<file path="src/rtl/card_dealer.sv">
// Deals HAND_SIZE distinct LFSR-drawn cards into hand_memory; each accepted draw is written one cycle later.
// A deal occupies the DRAW state until HAND_SIZE accepts have been made. There is no backpressure. Control inputs are ignored outside IDLE.
module card_dealer #(
    parameter int          HAND_SIZE    = 5,
    parameter logic [15:0] SEED_DEFAULT = 16'hACE1
) (
    input  logic        clk,
    input  logic        rst_n,
    input  logic        start,
    input  logic        new_deck,
    input  logic        seed_load,
    input  logic [15:0] seed,
    output logic        we,
    output logic [2:0]  waddr,
    output logic [5:0]  card_in,
    output logic        busy,
    output logic        done,
    output logic [5:0]  cards_left,
    output logic        deck_empty,
    output logic        start_err
);

    localparam logic [15:0] TAPS     = 16'hB400;
    localparam logic [5:0]  HS6      = 6'(HAND_SIZE);
    localparam logic [2:0]  LAST_IDX = 3'(HAND_SIZE - 1);

    typedef enum logic [1:0] {S_IDLE, S_DRAW, S_DONE} state_t;

    state_t      state_q, state_d;
    logic [15:0] lfsr_q, lfsr_d;
    logic [51:0] mask_q, mask_d;
    logic [5:0]  left_q, left_d;
    logic [2:0]  idx_q, idx_d;
    logic        we_q, we_d;
    logic [2:0]  waddr_q, waddr_d;
    logic [5:0]  card_q, card_d;
    logic        busy_q, busy_d;
    logic        done_q, done_d;
    logic        empty_q, empty_d;
    logic        err_q, err_d;

    logic [5:0]  cand;
    logic [5:0]  cand_bit;
    logic        cand_ok;
    logic [15:0] lfsr_step;

    // cand_bit is only meaningful for ranks 2..14; cand_ok masks the rest.
    assign cand      = lfsr_q[5:0];
    assign cand_bit  = {4'd0, cand[5:4]} * 6'd13 + {2'd0, cand[3:0]} - 6'd2;
    assign cand_ok   = (cand[3:0] >= 4'd2) && (cand[3:0] <= 4'd14) && !mask_q[cand_bit];
    assign lfsr_step = {1'b0, lfsr_q[15:1]} ^ (lfsr_q[0] ? TAPS : 16'h0000);

    always_comb begin
        state_d = state_q;
        lfsr_d  = lfsr_q;
        mask_d  = mask_q;
        left_d  = left_q;
        idx_d   = idx_q;
        we_d    = 1'b0;
        waddr_d = waddr_q;
        card_d  = card_q;
        done_d  = 1'b0;
        err_d   = 1'b0;
        case (state_q)
            S_IDLE: begin
                // seed, then deck clear, then start: start sees the refreshed count
                if (seed_load) lfsr_d = (seed == 16'h0000) ? 16'h0001 : seed;
                if (new_deck) begin
                    mask_d = '0;
                    left_d = 6'd52;
                end
                if (start) begin
                    if (left_d >= HS6) begin
                        state_d = S_DRAW;
                        idx_d   = 3'd0;
                    end else begin
                        err_d = 1'b1;
                    end
                end
            end
            S_DRAW: begin
                lfsr_d = lfsr_step;
                if (cand_ok) begin
                    we_d    = 1'b1;
                    waddr_d = idx_q;
                    card_d  = cand;
                    mask_d  = mask_q | (52'd1 << cand_bit);
                    left_d  = left_q - 6'd1;
                    idx_d   = idx_q + 3'd1;
                    if (idx_q == LAST_IDX) begin
                        state_d = S_DONE;
                        done_d  = 1'b1;
                    end
                end
            end
            S_DONE:  state_d = S_IDLE;
            default: state_d = S_IDLE;
        endcase
        busy_d  = (state_d == S_DRAW);
        empty_d = (left_d < HS6);
    end

    always_ff @(posedge clk or negedge rst_n) begin
        if (!rst_n) begin
            state_q <= S_IDLE;
            lfsr_q  <= SEED_DEFAULT;
            mask_q  <= '0;
            left_q  <= 6'd52;
            idx_q   <= 3'd0;
            we_q    <= 1'b0;
            waddr_q <= 3'd0;
            card_q  <= 6'd0;
            busy_q  <= 1'b0;
            done_q  <= 1'b0;
            empty_q <= 1'b0;
            err_q   <= 1'b0;
        end else begin
            state_q <= state_d;
            lfsr_q  <= lfsr_d;
            mask_q  <= mask_d;
            left_q  <= left_d;
            idx_q   <= idx_d;
            we_q    <= we_d;
            waddr_q <= waddr_d;
            card_q  <= card_d;
            busy_q  <= busy_d;
            done_q  <= done_d;
            empty_q <= empty_d;
            err_q   <= err_d;
        end
    end

    assign we         = we_q;
    assign waddr      = waddr_q;
    assign card_in    = card_q;
    assign busy       = busy_q;
    assign done       = done_q;
    assign cards_left = left_q;
    assign deck_empty = empty_q;
    assign start_err  = err_q;

endmodule

</file>
<file path="config.mk">
export PLATFORM = asap7
export DESIGN_NAME = card_dealer
export DESIGN_NICKNAME = d
export VERILOG_FILES = /design/src/rtl/card_dealer.sv
export SDC_FILE = /design/constraint.sdc
export NUM_CORES = 1
export LEC_CHECK = 0
export BUFFER_PORTS_ARGS = -buffer_cell BUFx3_ASAP7_75t_R
export CORE_ASPECT_RATIO = 0.5
export CORE_MARGIN = 1
export CORE_UTILIZATION = 45
export CORNER = BC
export CTS_CLUSTER_SIZE = 30
export DETAILED_ROUTE_END_ITERATION = 16
export HOLD_SLACK_MARGIN = 15.0
export PLACE_DENSITY = 0.67
export SLEW_MARGIN = 20
export SYNTH_ARGS = -nofsm -noshare
export SYNTH_HDL_FRONTEND = slang
export SYNTH_SLANG_ARGS = --single-unit
</file>
<file path="constraint.sdc">
# times in ps, capacitances in fF
create_clock -name clk -period 583 [get_ports clk]
set_input_delay 174.9 -clock clk [delete_from_list [all_inputs] [get_ports clk]]
set_output_delay 174.9 -clock clk [all_outputs]
set_load 2 [all_outputs]
</file>
==> out/metrics.cfg, run 1 <==
[clocking]
cts_tree=done
cts_root_buffer=BUFx4
clkTransAtPathRegs_ps=22
clockBufferDepth=2
cts_buffers=9
hold_buffers=0
cts_resized=0
numClockSinks=91
clk_latency_ps=49
htreeDepth=3
cts_setup_buffers=0

[route]
wl_um=1520
wl_m4_um=131
vias=5398
drc_errors=0
drt-vias-per-instance=7.60
route.layer.m2.wl_um=620
drtIter0Drc=197
wl_per_cell_um=2.14
ant_nets=0
dr.pass1.iters=4
m3_length_um=734

[synthesis]
synth_seq_cells=91
synth_cell_types=38
ys.warnings.count=1
synth_area_um2=77.4
synth-compound-area-share=0.221
synth.most_common_cell=DFFASRHQNx1
postSynth.asyncResetShare=1.00
synth_fa_ha_area_frac=0.00791
yosys-top-cells-count=DFFASRHQNx1 (91), NAND2x1 (78), INVx1 (54)
netlist_top_cells_area=DFFASRHQNx1 (45%), NAND2x1 (8.8%), AOI21x1 (5.9%)
synth-xor-area-share=0.0187
synth_area_leader_cell=DFFASRHQNx1
avgSynthCellArea_um2=0.147
syn-instance-count=528
yosys.area_share.simple=0.234
ys.flop_type=DFFASRHQNx1
ys_seq_area_frac=0.446
synth_comb_area_leader=simple AND/OR/NAND/NOR gates
yosysTopAreaCellShare=0.446

[timing]
fin_crit_ps=539
finalSetupTns_ps=0
fmax_ghz=1.86
slew-limit-headroom=0.317
grt_setup_unrepaired=no
fin_crit_sh=0.924
slew_violations=0
hold_violations=0
worstMarginPinSlew_ps=218
setup_viol=0
skew_ps=3.50

[worst_setup_path]
path_cells=FAx1, AND2x2, FAx1, BUFx3, INVx1, NAND2x1, OR5x1, AND4x1, NAND2x1, AO211x2, OR2x6, INVx3, AND2x2, AND5x1, OA21x2
cpPeakStageDelay_ps=95
crit_fanout=33
required_ps=619
cpMaxStageDelayCell=FAx1
reg2reg_to=mask_q[2]
crit_cells=15
crit_end=mask_q[2]
r2r_cells=15
crit_arrival_ps=575
rr_startpoint=lfsr_q[5]
rrSetupSlack_ps=44
critPathLaunchType=register
critPathKind=reg -> reg
crit_buf_inv=3
path_delay_family=simple AND/OR/NAND/NOR gates
endpoint_kind=register
startpoint=lfsr_q[5]

[global_routing]
grt_pass1_vias=4878
grt_pass1_wl_um=2450
grtUsageTotal=0.0822
globalRouteOverflowTotal=0
grt_max_degree=69

[layout]
synthToLayoutAreaGrowth_pct=11.3
antenna_cells=0
drive_gt1_frac=0.240
fillers=881
fin_nets=661

[placement]
io_buffers=40
hpwl_um=1040
gp_congestion=0.578

[die]
design.portCount=41
die_h_um=11.3
dieArea_um2=232
core_area_um2=170
start_util=0.456
die_w_um=20.5
num_rows=34

[outcome]
outcome=completed

[job]
max_cap_viol_count=0

[hold_path]
hold_path_class=reg -> reg

==> metal layers <==
layer / vias up / track usage / part of all wire
M7: - / 0 / 0
M6: 0 / 0 / 0
M5: 0 / 0.0164 / 0.022
M4: 35 / 0.0219 / 0.086
M3: 309 / 0.162 / 0.48
M2: 3069 / 0.201 / 0.41
M1: 1985 / - / -
==> how the worst min path moves through the flow <==
| stage | startpoint | cells past startpoint | endpoint |
|---|---|---|---|
| 4_1_cts | lfsr_q[12] | 1 | lfsr_q[11] |
| 3_5_place_dp | lfsr_q[7] | 1 | lfsr_q[6] |
| 3_3_place_gp | lfsr_q[15] | 1 | lfsr_q[14] |
| 6_report | lfsr_q[12] | 1 | lfsr_q[11] |
| 2_1_floorplan | lfsr_q[12] | 1 | lfsr_q[11] |
| 5_1_grt | mask_q[26] | 1 | mask_q[26] |
==> worst reg2reg max path, stage delays in order, from the launching register on <==
cell and delay, ps:
DFFASRHQNx1 81, FAx1 97, AND2x2 35, FAx1 28, BUFx3 23, INVx1 16
NAND2x1 23, OR5x1 23, AND4x1 24, NAND2x1 8, AO211x2 22, OR2x6 30
INVx3 38, AND2x2 31, AND5x1 31, OA21x2 16
==> state kept, by name, summed over array words and instances (netlist names) <==
| name | flops |
|---|---|
| card_in | 6 |
| cards_left | 6 |
| deck_empty | 1 |
| done | 1 |
| idx_q | 3 |
| lfsr_q | 16 |
| mask_q | 52 |
| start_err | 1 |
| state_q | 1 |
| waddr | 3 |
| we | 1 |
==> stage by stage <==
step / hold WS [ps] / instance area, µm² / util / cells / setup slack (ps)
2_1_floorplan: 37.2 / 81.3 / - / 618 / 128
3_3_place_gp: 38.0 / 84.1 / 0.496 / 694 / 60.8
3_5_place_dp: 38.6 / 84.1 / 0.496 / 694 / 51.1
4_1_cts: 38.7 / 86.2 / 0.508 / 710 / 47.2
5_1_grt: 40.0 / 86.2 / 0.508 / 710 / 26.4
6_report: 38.5 / 86.2 / 0.508 / 710 / 44.1
==> kinds of logic after synthesis <==
family	Yosys count
xor+xnor	9
other cells	1
compound gates	140
simple gates	192
fa+ha+maj	3
flops	91
buf+inv	92
==> cell usage in the layout (no fill, tap or decap), types with 2 or more instances in the layout <==
master / instances
OA21x2: 19
AO21x1: 12
XOR2x2: 2
AO32x1: 2
AO22x1: 7
FAx1: 3
INVx1: 54
OR2x2: 3
AND4x1: 8
NAND2x1: 78
AND2x2: 22
OAI21x1: 5
NOR3x1: 2
INVx3: 2
OR4x1: 19
TIEHIx1: 91
AO211x2: 2
AOI21x1: 39
OR5x1: 19
AO33x2: 8
BUFx4: 9
AOI211x1: 3
BUFx12: 2
INVx5: 2
XNOR2x2: 7
OAI22x1: 16
NOR2x1: 9
AND3x1: 13
OA211x2: 24
DFFASRHQNx1: 91
OR3x1: 15
BUFx3: 45
==> area by class of cell <==
type | count | area [µm²] | share of cell area
repair buffers | 45 | 3.94 | 0.0457
flip-flops and latches | 91 | 34.5 | 0.400
multi-input cells | 344 | 37.3 | 0.432
inverters | 55 | 2.43 | 0.0283
tie cells | 91 | 3.98 | 0.0462
clock buffers | 11 | 1.39 | 0.0161
clock inverters | 5 | 0.685 | 0.00795
well taps | 68 | 1.98 | 0.0230
Power of run 1 is left out: the tool's default activity adds up to more than one toggle a clock period on the data nets, which glitch-free logic cannot reach.
==> run 2, diff against run 1 <==
--- a/config.mk
+++ b/config.mk
@@ -7,11 +7,11 @@
 export LEC_CHECK = 0
 export BUFFER_PORTS_ARGS = -buffer_cell BUFx3_ASAP7_75t_R
 export CORE_ASPECT_RATIO = 0.5
-export CORE_MARGIN = 1
 export CORE_UTILIZATION = 45
 export CORNER = BC
 export CTS_CLUSTER_SIZE = 30
 export DETAILED_ROUTE_END_ITERATION = 16
+export GPL_TIMING_DRIVEN = 0
 export HOLD_SLACK_MARGIN = 15.0
 export PLACE_DENSITY = 0.67
 export SLEW_MARGIN = 20
==> run 2 against run 1 <==
- via count up 3.6%
- critical path type unchanged
- critical path depth is 3 higher
- worst hold slack got worse by 0.67 ps
- flip-flop and latch count stayed put
- first-iteration DRC count shrank 21%
- largest cell class unchanged
- worst setup slack improved by 34 ps
- global-route usage increased by 0.56 points
- count of clock-buffer cells in the layout down 1
- maximum frequency is 6.8% higher
==> out/metrics.cfg, run 2 (synthesis results as in run 1) <==
[worst_setup_path]
crit_buf_inv=6
path_delay_family=simple AND/OR/NAND/NOR gates
required_ps=618
path_cells=BUFx6f, INVx1, FAx1, AND2x2, FAx1, BUFx2, INVx1, NAND2x1, OR5x1, AND4x1, NAND2x1, AO211x2, OR2x6, INVx3, BUFx6f, AOI211x1, AO211x2, AND4x1
crit_cells=18
crit_arrival_ps=540
cpMaxStageDelayCell=FAx1
endpoint_kind=register
critPathLaunchType=register
r2r_cells=18
critPathKind=reg -> reg
crit_fanout=10
cpPeakStageDelay_ps=76

[timing]
fin_crit_sh=0.865
slew_violations=0
fmax_ghz=1.98
worstMarginPinSlew_ps=107
setup_viol=0
grt_setup_unrepaired=no
hold_violations=0
skew_ps=5.30
fin_crit_ps=504
slew-limit-headroom=0.666
finalSetupTns_ps=0

[layout]
top_regs=mask_q (52), lfsr_q (16)
antenna_cells=0
top_register=mask_q
synthToLayoutAreaGrowth_pct=15.5
largest_reg_flops=52
layout_common_cells=DFFASRHQNx1 (91), TIEHIx1 (91), NAND2x1 (78)
fin_nets=695
drive_gt1_frac=0.277

[route]
vias=5595
dr.pass1.iters=4
m3_length_um=783
drt-vias-per-instance=7.52
wl_m4_um=174
drtIter0Drc=155
drc_errors=0
wl_um=1630
wl_per_cell_um=2.19
ant_nets=0
route.layer.m2.wl_um=645

[die]
dieArea_um2=232
die_w_um=20.5
num_rows=34
core_area_um2=170
die_h_um=11.3
start_util=0.456
design.portCount=41

[global_routing]
grtUsageTotal=0.0878
grt_pass1_vias=4974
globalRouteOverflowTotal=0
grt_max_degree=44
grt_pass1_wl_um=2590

[clocking]
clk_latency_ps=51
cts_buffers=9
clockBufferDepth=2
cts_tree=done
numClockSinks=91
hold_buffers=0
clkTransAtPathRegs_ps=25
cts_resized=0
cts_root_buffer=BUFx4
cts_setup_buffers=0
htreeDepth=3

[placement]
gp_congestion=0.584
io_buffers=40
hpwl_um=1190

[job]
max_cap_viol_count=0

[hold_path]
hold_path_class=reg -> reg
min_path_cells=1

[outcome]
outcome=completed

==> run 2: changes by cell type in the layout (fill, tap and decap cells not counted), sizes merged <==
| cell | change |
|---|---|
| INV | +1 |
| BUF | +33 |
==> run 2: worst paths after layout <==
| path | startpoint | end | slack, ps |
|---|---|---|---|
| max | lfsr_q[4] | deck_empty | 79 |
| min | lfsr_q[12] | lfsr_q[11] | 38 |
| max reg2reg | lfsr_q[4] | deck_empty | 79 |
| min reg2reg | lfsr_q[12] | lfsr_q[11] | 38 |
| max in group asynchronous | rst_n | lfsr_q[13] | 352 |
| min in group asynchronous | rst_n | mask_q[45] | 122 |
==> run 2: layout make-up <==
type,instances,area (µm²)
fill,910,80.2
multi-input combinational,344,37.3
sequential,91,34.5
timing repair buffer,42,4.14
tie,91,3.98
buffer,37,3.16
inverter,55,2.43
tap,68,1.98
clock buffer,10,1.15
clock inverter,6,0.758
==> run 2: per-stage QoR <==
step	hold WS, ps	worst slack [ps]	instances	instance area (µm²)	utilization
final	37.8	78.6	744	89.4	0.527
after global placement	37.8	89.8	726	86.8	0.512
after floorplan	37.2	128	618	81.3	-
after detailed placement	38.3	87.5	728	87.5	0.516
after global routing	39.8	57.9	744	89.4	0.527
after CTS	38.6	83.4	744	89.4	0.527
==> run 2: layer usage <==
| layer | GRT usage | vias up | share of wire |
|---|---|---|---|
| M7 | 0 | - | 0 |
| M6 | 0 | 0 | 0 |
| M5 | 0.0133 | 0 | 0.017 |
| M4 | 0.0249 | 45 | 0.11 |
| M3 | 0.172 | 359 | 0.48 |
| M2 | 0.218 | 3138 | 0.40 |
| M1 | - | 2053 | - |
Power of run 2 is left out for the same reason.
==> run 3, diff against run 2 <==
--- a/config.mk
+++ b/config.mk
@@ -5,6 +5,7 @@
 export SDC_FILE = /design/constraint.sdc
 export NUM_CORES = 1
 export LEC_CHECK = 0
+export ABC_AREA = 1
 export BUFFER_PORTS_ARGS = -buffer_cell BUFx3_ASAP7_75t_R
 export CORE_ASPECT_RATIO = 0.5
 export CORE_UTILIZATION = 45
==> run 3 against run 2 <==
- synthesized cell count grew 22%
- sequential share of layout area shrank 2.8 points
- maximum frequency shrank 4.0%
- worst hold slack gained 2.4 ps
- non-clock buffer count shrank 5
- count of clock-buffer cells in the layout is the same
- worst setup slack lost 21 ps
- first-iteration DRC count shrank 39%
- wire length grew 5.9%
- design area grew 7.8%
- largest cell class unchanged
==> out/metrics.cfg, run 3 <==
[route]
wl_per_cell_um=2.00
m3_length_um=842
drc_errors=0
wl_m4_um=132
vias=5915
wl_um=1730
drt-vias-per-instance=6.86
dr.pass1.iters=4
drtIter0Drc=95
ant_nets=0
route.layer.m2.wl_um=726

[timing]
fmax_ghz=1.90
fin_crit_sh=0.901
whs_ps=40.3
hold_violations=0
slew_violations=0
grt_setup_unrepaired=no
finalSetupTns_ps=0
setup_viol=0
slew-limit-headroom=0.683
worstMarginPinSlew_ps=101
fin_crit_ps=525
skew_ps=5.42

[die]
die_w_um=21.4
die_h_um=11.7
design.portCount=41
core_area_um2=183
num_rows=35
start_util=0.462
dieArea_um2=250

[worst_setup_path]
critPathLaunchType=register
crit_fanout=10
crit_arrival_ps=562
required_ps=620
endpoint_kind=register
critPathKind=reg -> reg

[outcome]
outcome=completed

[layout]
drive_gt1_frac=0.247
top_register=mask_q
layout_common_cells=INVx1 (105), DFFASRHQNx1 (91), TIEHIx1 (91)
largest_reg_flops=52
fin_nets=811
fillers=985
synthToLayoutAreaGrowth_pct=14.1
antenna_cells=0
top_regs=mask_q (52), lfsr_q (16)
final_common_cell=INVx1

[synthesis]
synth_area_um2=84.5
yosys-top-cells-count=INVx1 (105), DFFASRHQNx1 (91), AO21x1 (73)
synth_area_leader_cell=DFFASRHQNx1
synth-compound-area-share=0.241
synth_fa_ha_area_frac=0.00880
ys.warnings.count=1
synth-xor-area-share=0.0212
synth_comb_area_leader=compound AO/OA/AOI/OAI gates
synth_seq_cells=91
yosysTopAreaCellShare=0.408
synth_cell_types=36
ys.flop_type=DFFASRHQNx1
synth.most_common_cell=INVx1
ys_seq_area_frac=0.408
netlist_top_cells_area=DFFASRHQNx1 (41%), AO21x1 (7.6%), AND2x2 (6.4%)
avgSynthCellArea_um2=0.131
yosys.area_share.simple=0.229
syn-instance-count=644
postSynth.asyncResetShare=1.00

[clocking]
cts_root_buffer=BUFx4
clockBufferDepth=2
cts_tree=done
clkTransAtPathRegs_ps=21
cts_setup_buffers=0
hold_buffers=0
cts_buffers=9
clk_latency_ps=51
cts_resized=0
htreeDepth=3
numClockSinks=91

[global_routing]
grt_pass1_wl_um=2760
grt_max_degree=33
grtUsageTotal=0.0870
grt_pass1_vias=5460
globalRouteOverflowTotal=0

[hold_path]
hold_path_class=reg -> reg

[placement]
hpwl_um=1330
io_buffers=40
gp_congestion=0.588

[job]
max_cap_viol_count=0

-- run 3: stage by stage --
stage	cells	setup slack [ps]	area, µm²	utilization
3_5_place_dp	846	67.3	94.6	0.518
6_report	862	57.8	96.4	0.528
3_3_place_gp	844	74.9	94.0	0.514
4_1_cts	862	62.0	96.4	0.528
5_1_grt	862	31.2	96.4	0.528
2_1_floorplan	734	134	88.4	-
-- run 3: logic make-up after synthesis --
kind of cell,count (synthesis)
AO/OA/AOI/OAI,187
XOR/XNOR,11
adder cells (fa/ha/maj),4
buffers and inverters,141
flip-flops,91
other,1
AND/OR/NAND/NOR,209
-- run 3: final timing paths --
| check | to | start | slack (ps) | cells after the start |
|---|---|---|---|---|
| max | mask_q[36] | lfsr_q[5] | 58 | 16 |
| min | lfsr_q[9] | lfsr_q[9] | 40 | 1 |
| max reg2reg | mask_q[36] | lfsr_q[5] | 58 | 16 |
| min reg2reg | lfsr_q[9] | lfsr_q[9] | 40 | 1 |
| max in group asynchronous | lfsr_q[5] | rst_n | 382 | 2 |
| min in group asynchronous | lfsr_q[14] | rst_n | 127 | 1 |
-- run 3: metal layers --
| metal | share of wire | global-route usage | up-vias |
|---|---|---|---|
| M1 | - | - | 2259 |
| M2 | 0.42 | 0.210 | 3349 |
| M3 | 0.49 | 0.176 | 272 |
| M4 | 0.076 | 0.0235 | 35 |
| M5 | 0.015 | 0.0141 | 0 |
| M6 | 0 | 0 | 0 |
| M7 | 0 | 0 | - |
-- run 3: final cells by class --
class                   count  area (µm²)  area share
multi-input cells         411        42.2       0.438
flip-flops and latches     91        34.5       0.358
inverters                 109        4.84      0.0502
repair buffers             42        4.14      0.0430
tie cells                  91        3.98      0.0413
plain buffers              32        2.89      0.0300
well taps                  70        2.04      0.0212
clock buffers              10       0.991      0.0103
clock inverters             6       0.773     0.00802
-- run 3: critical path: stages, from the launching register on --
cell         delay [ps]
DFFASRHQNx1          72
FAx1                 72
INVx1                16
NOR2x1               15
FAx1                 62
INVx1                20
NOR2x1               32
INVx1                31
NOR2x1               25
NAND2x1              20
AOI21x1              21
NOR2x2               22
NAND2x2              28
NOR2x2               13
BUFx3                20
AO21x1               15
AND2x2               14
Power of run 3 is left out for the same reason.
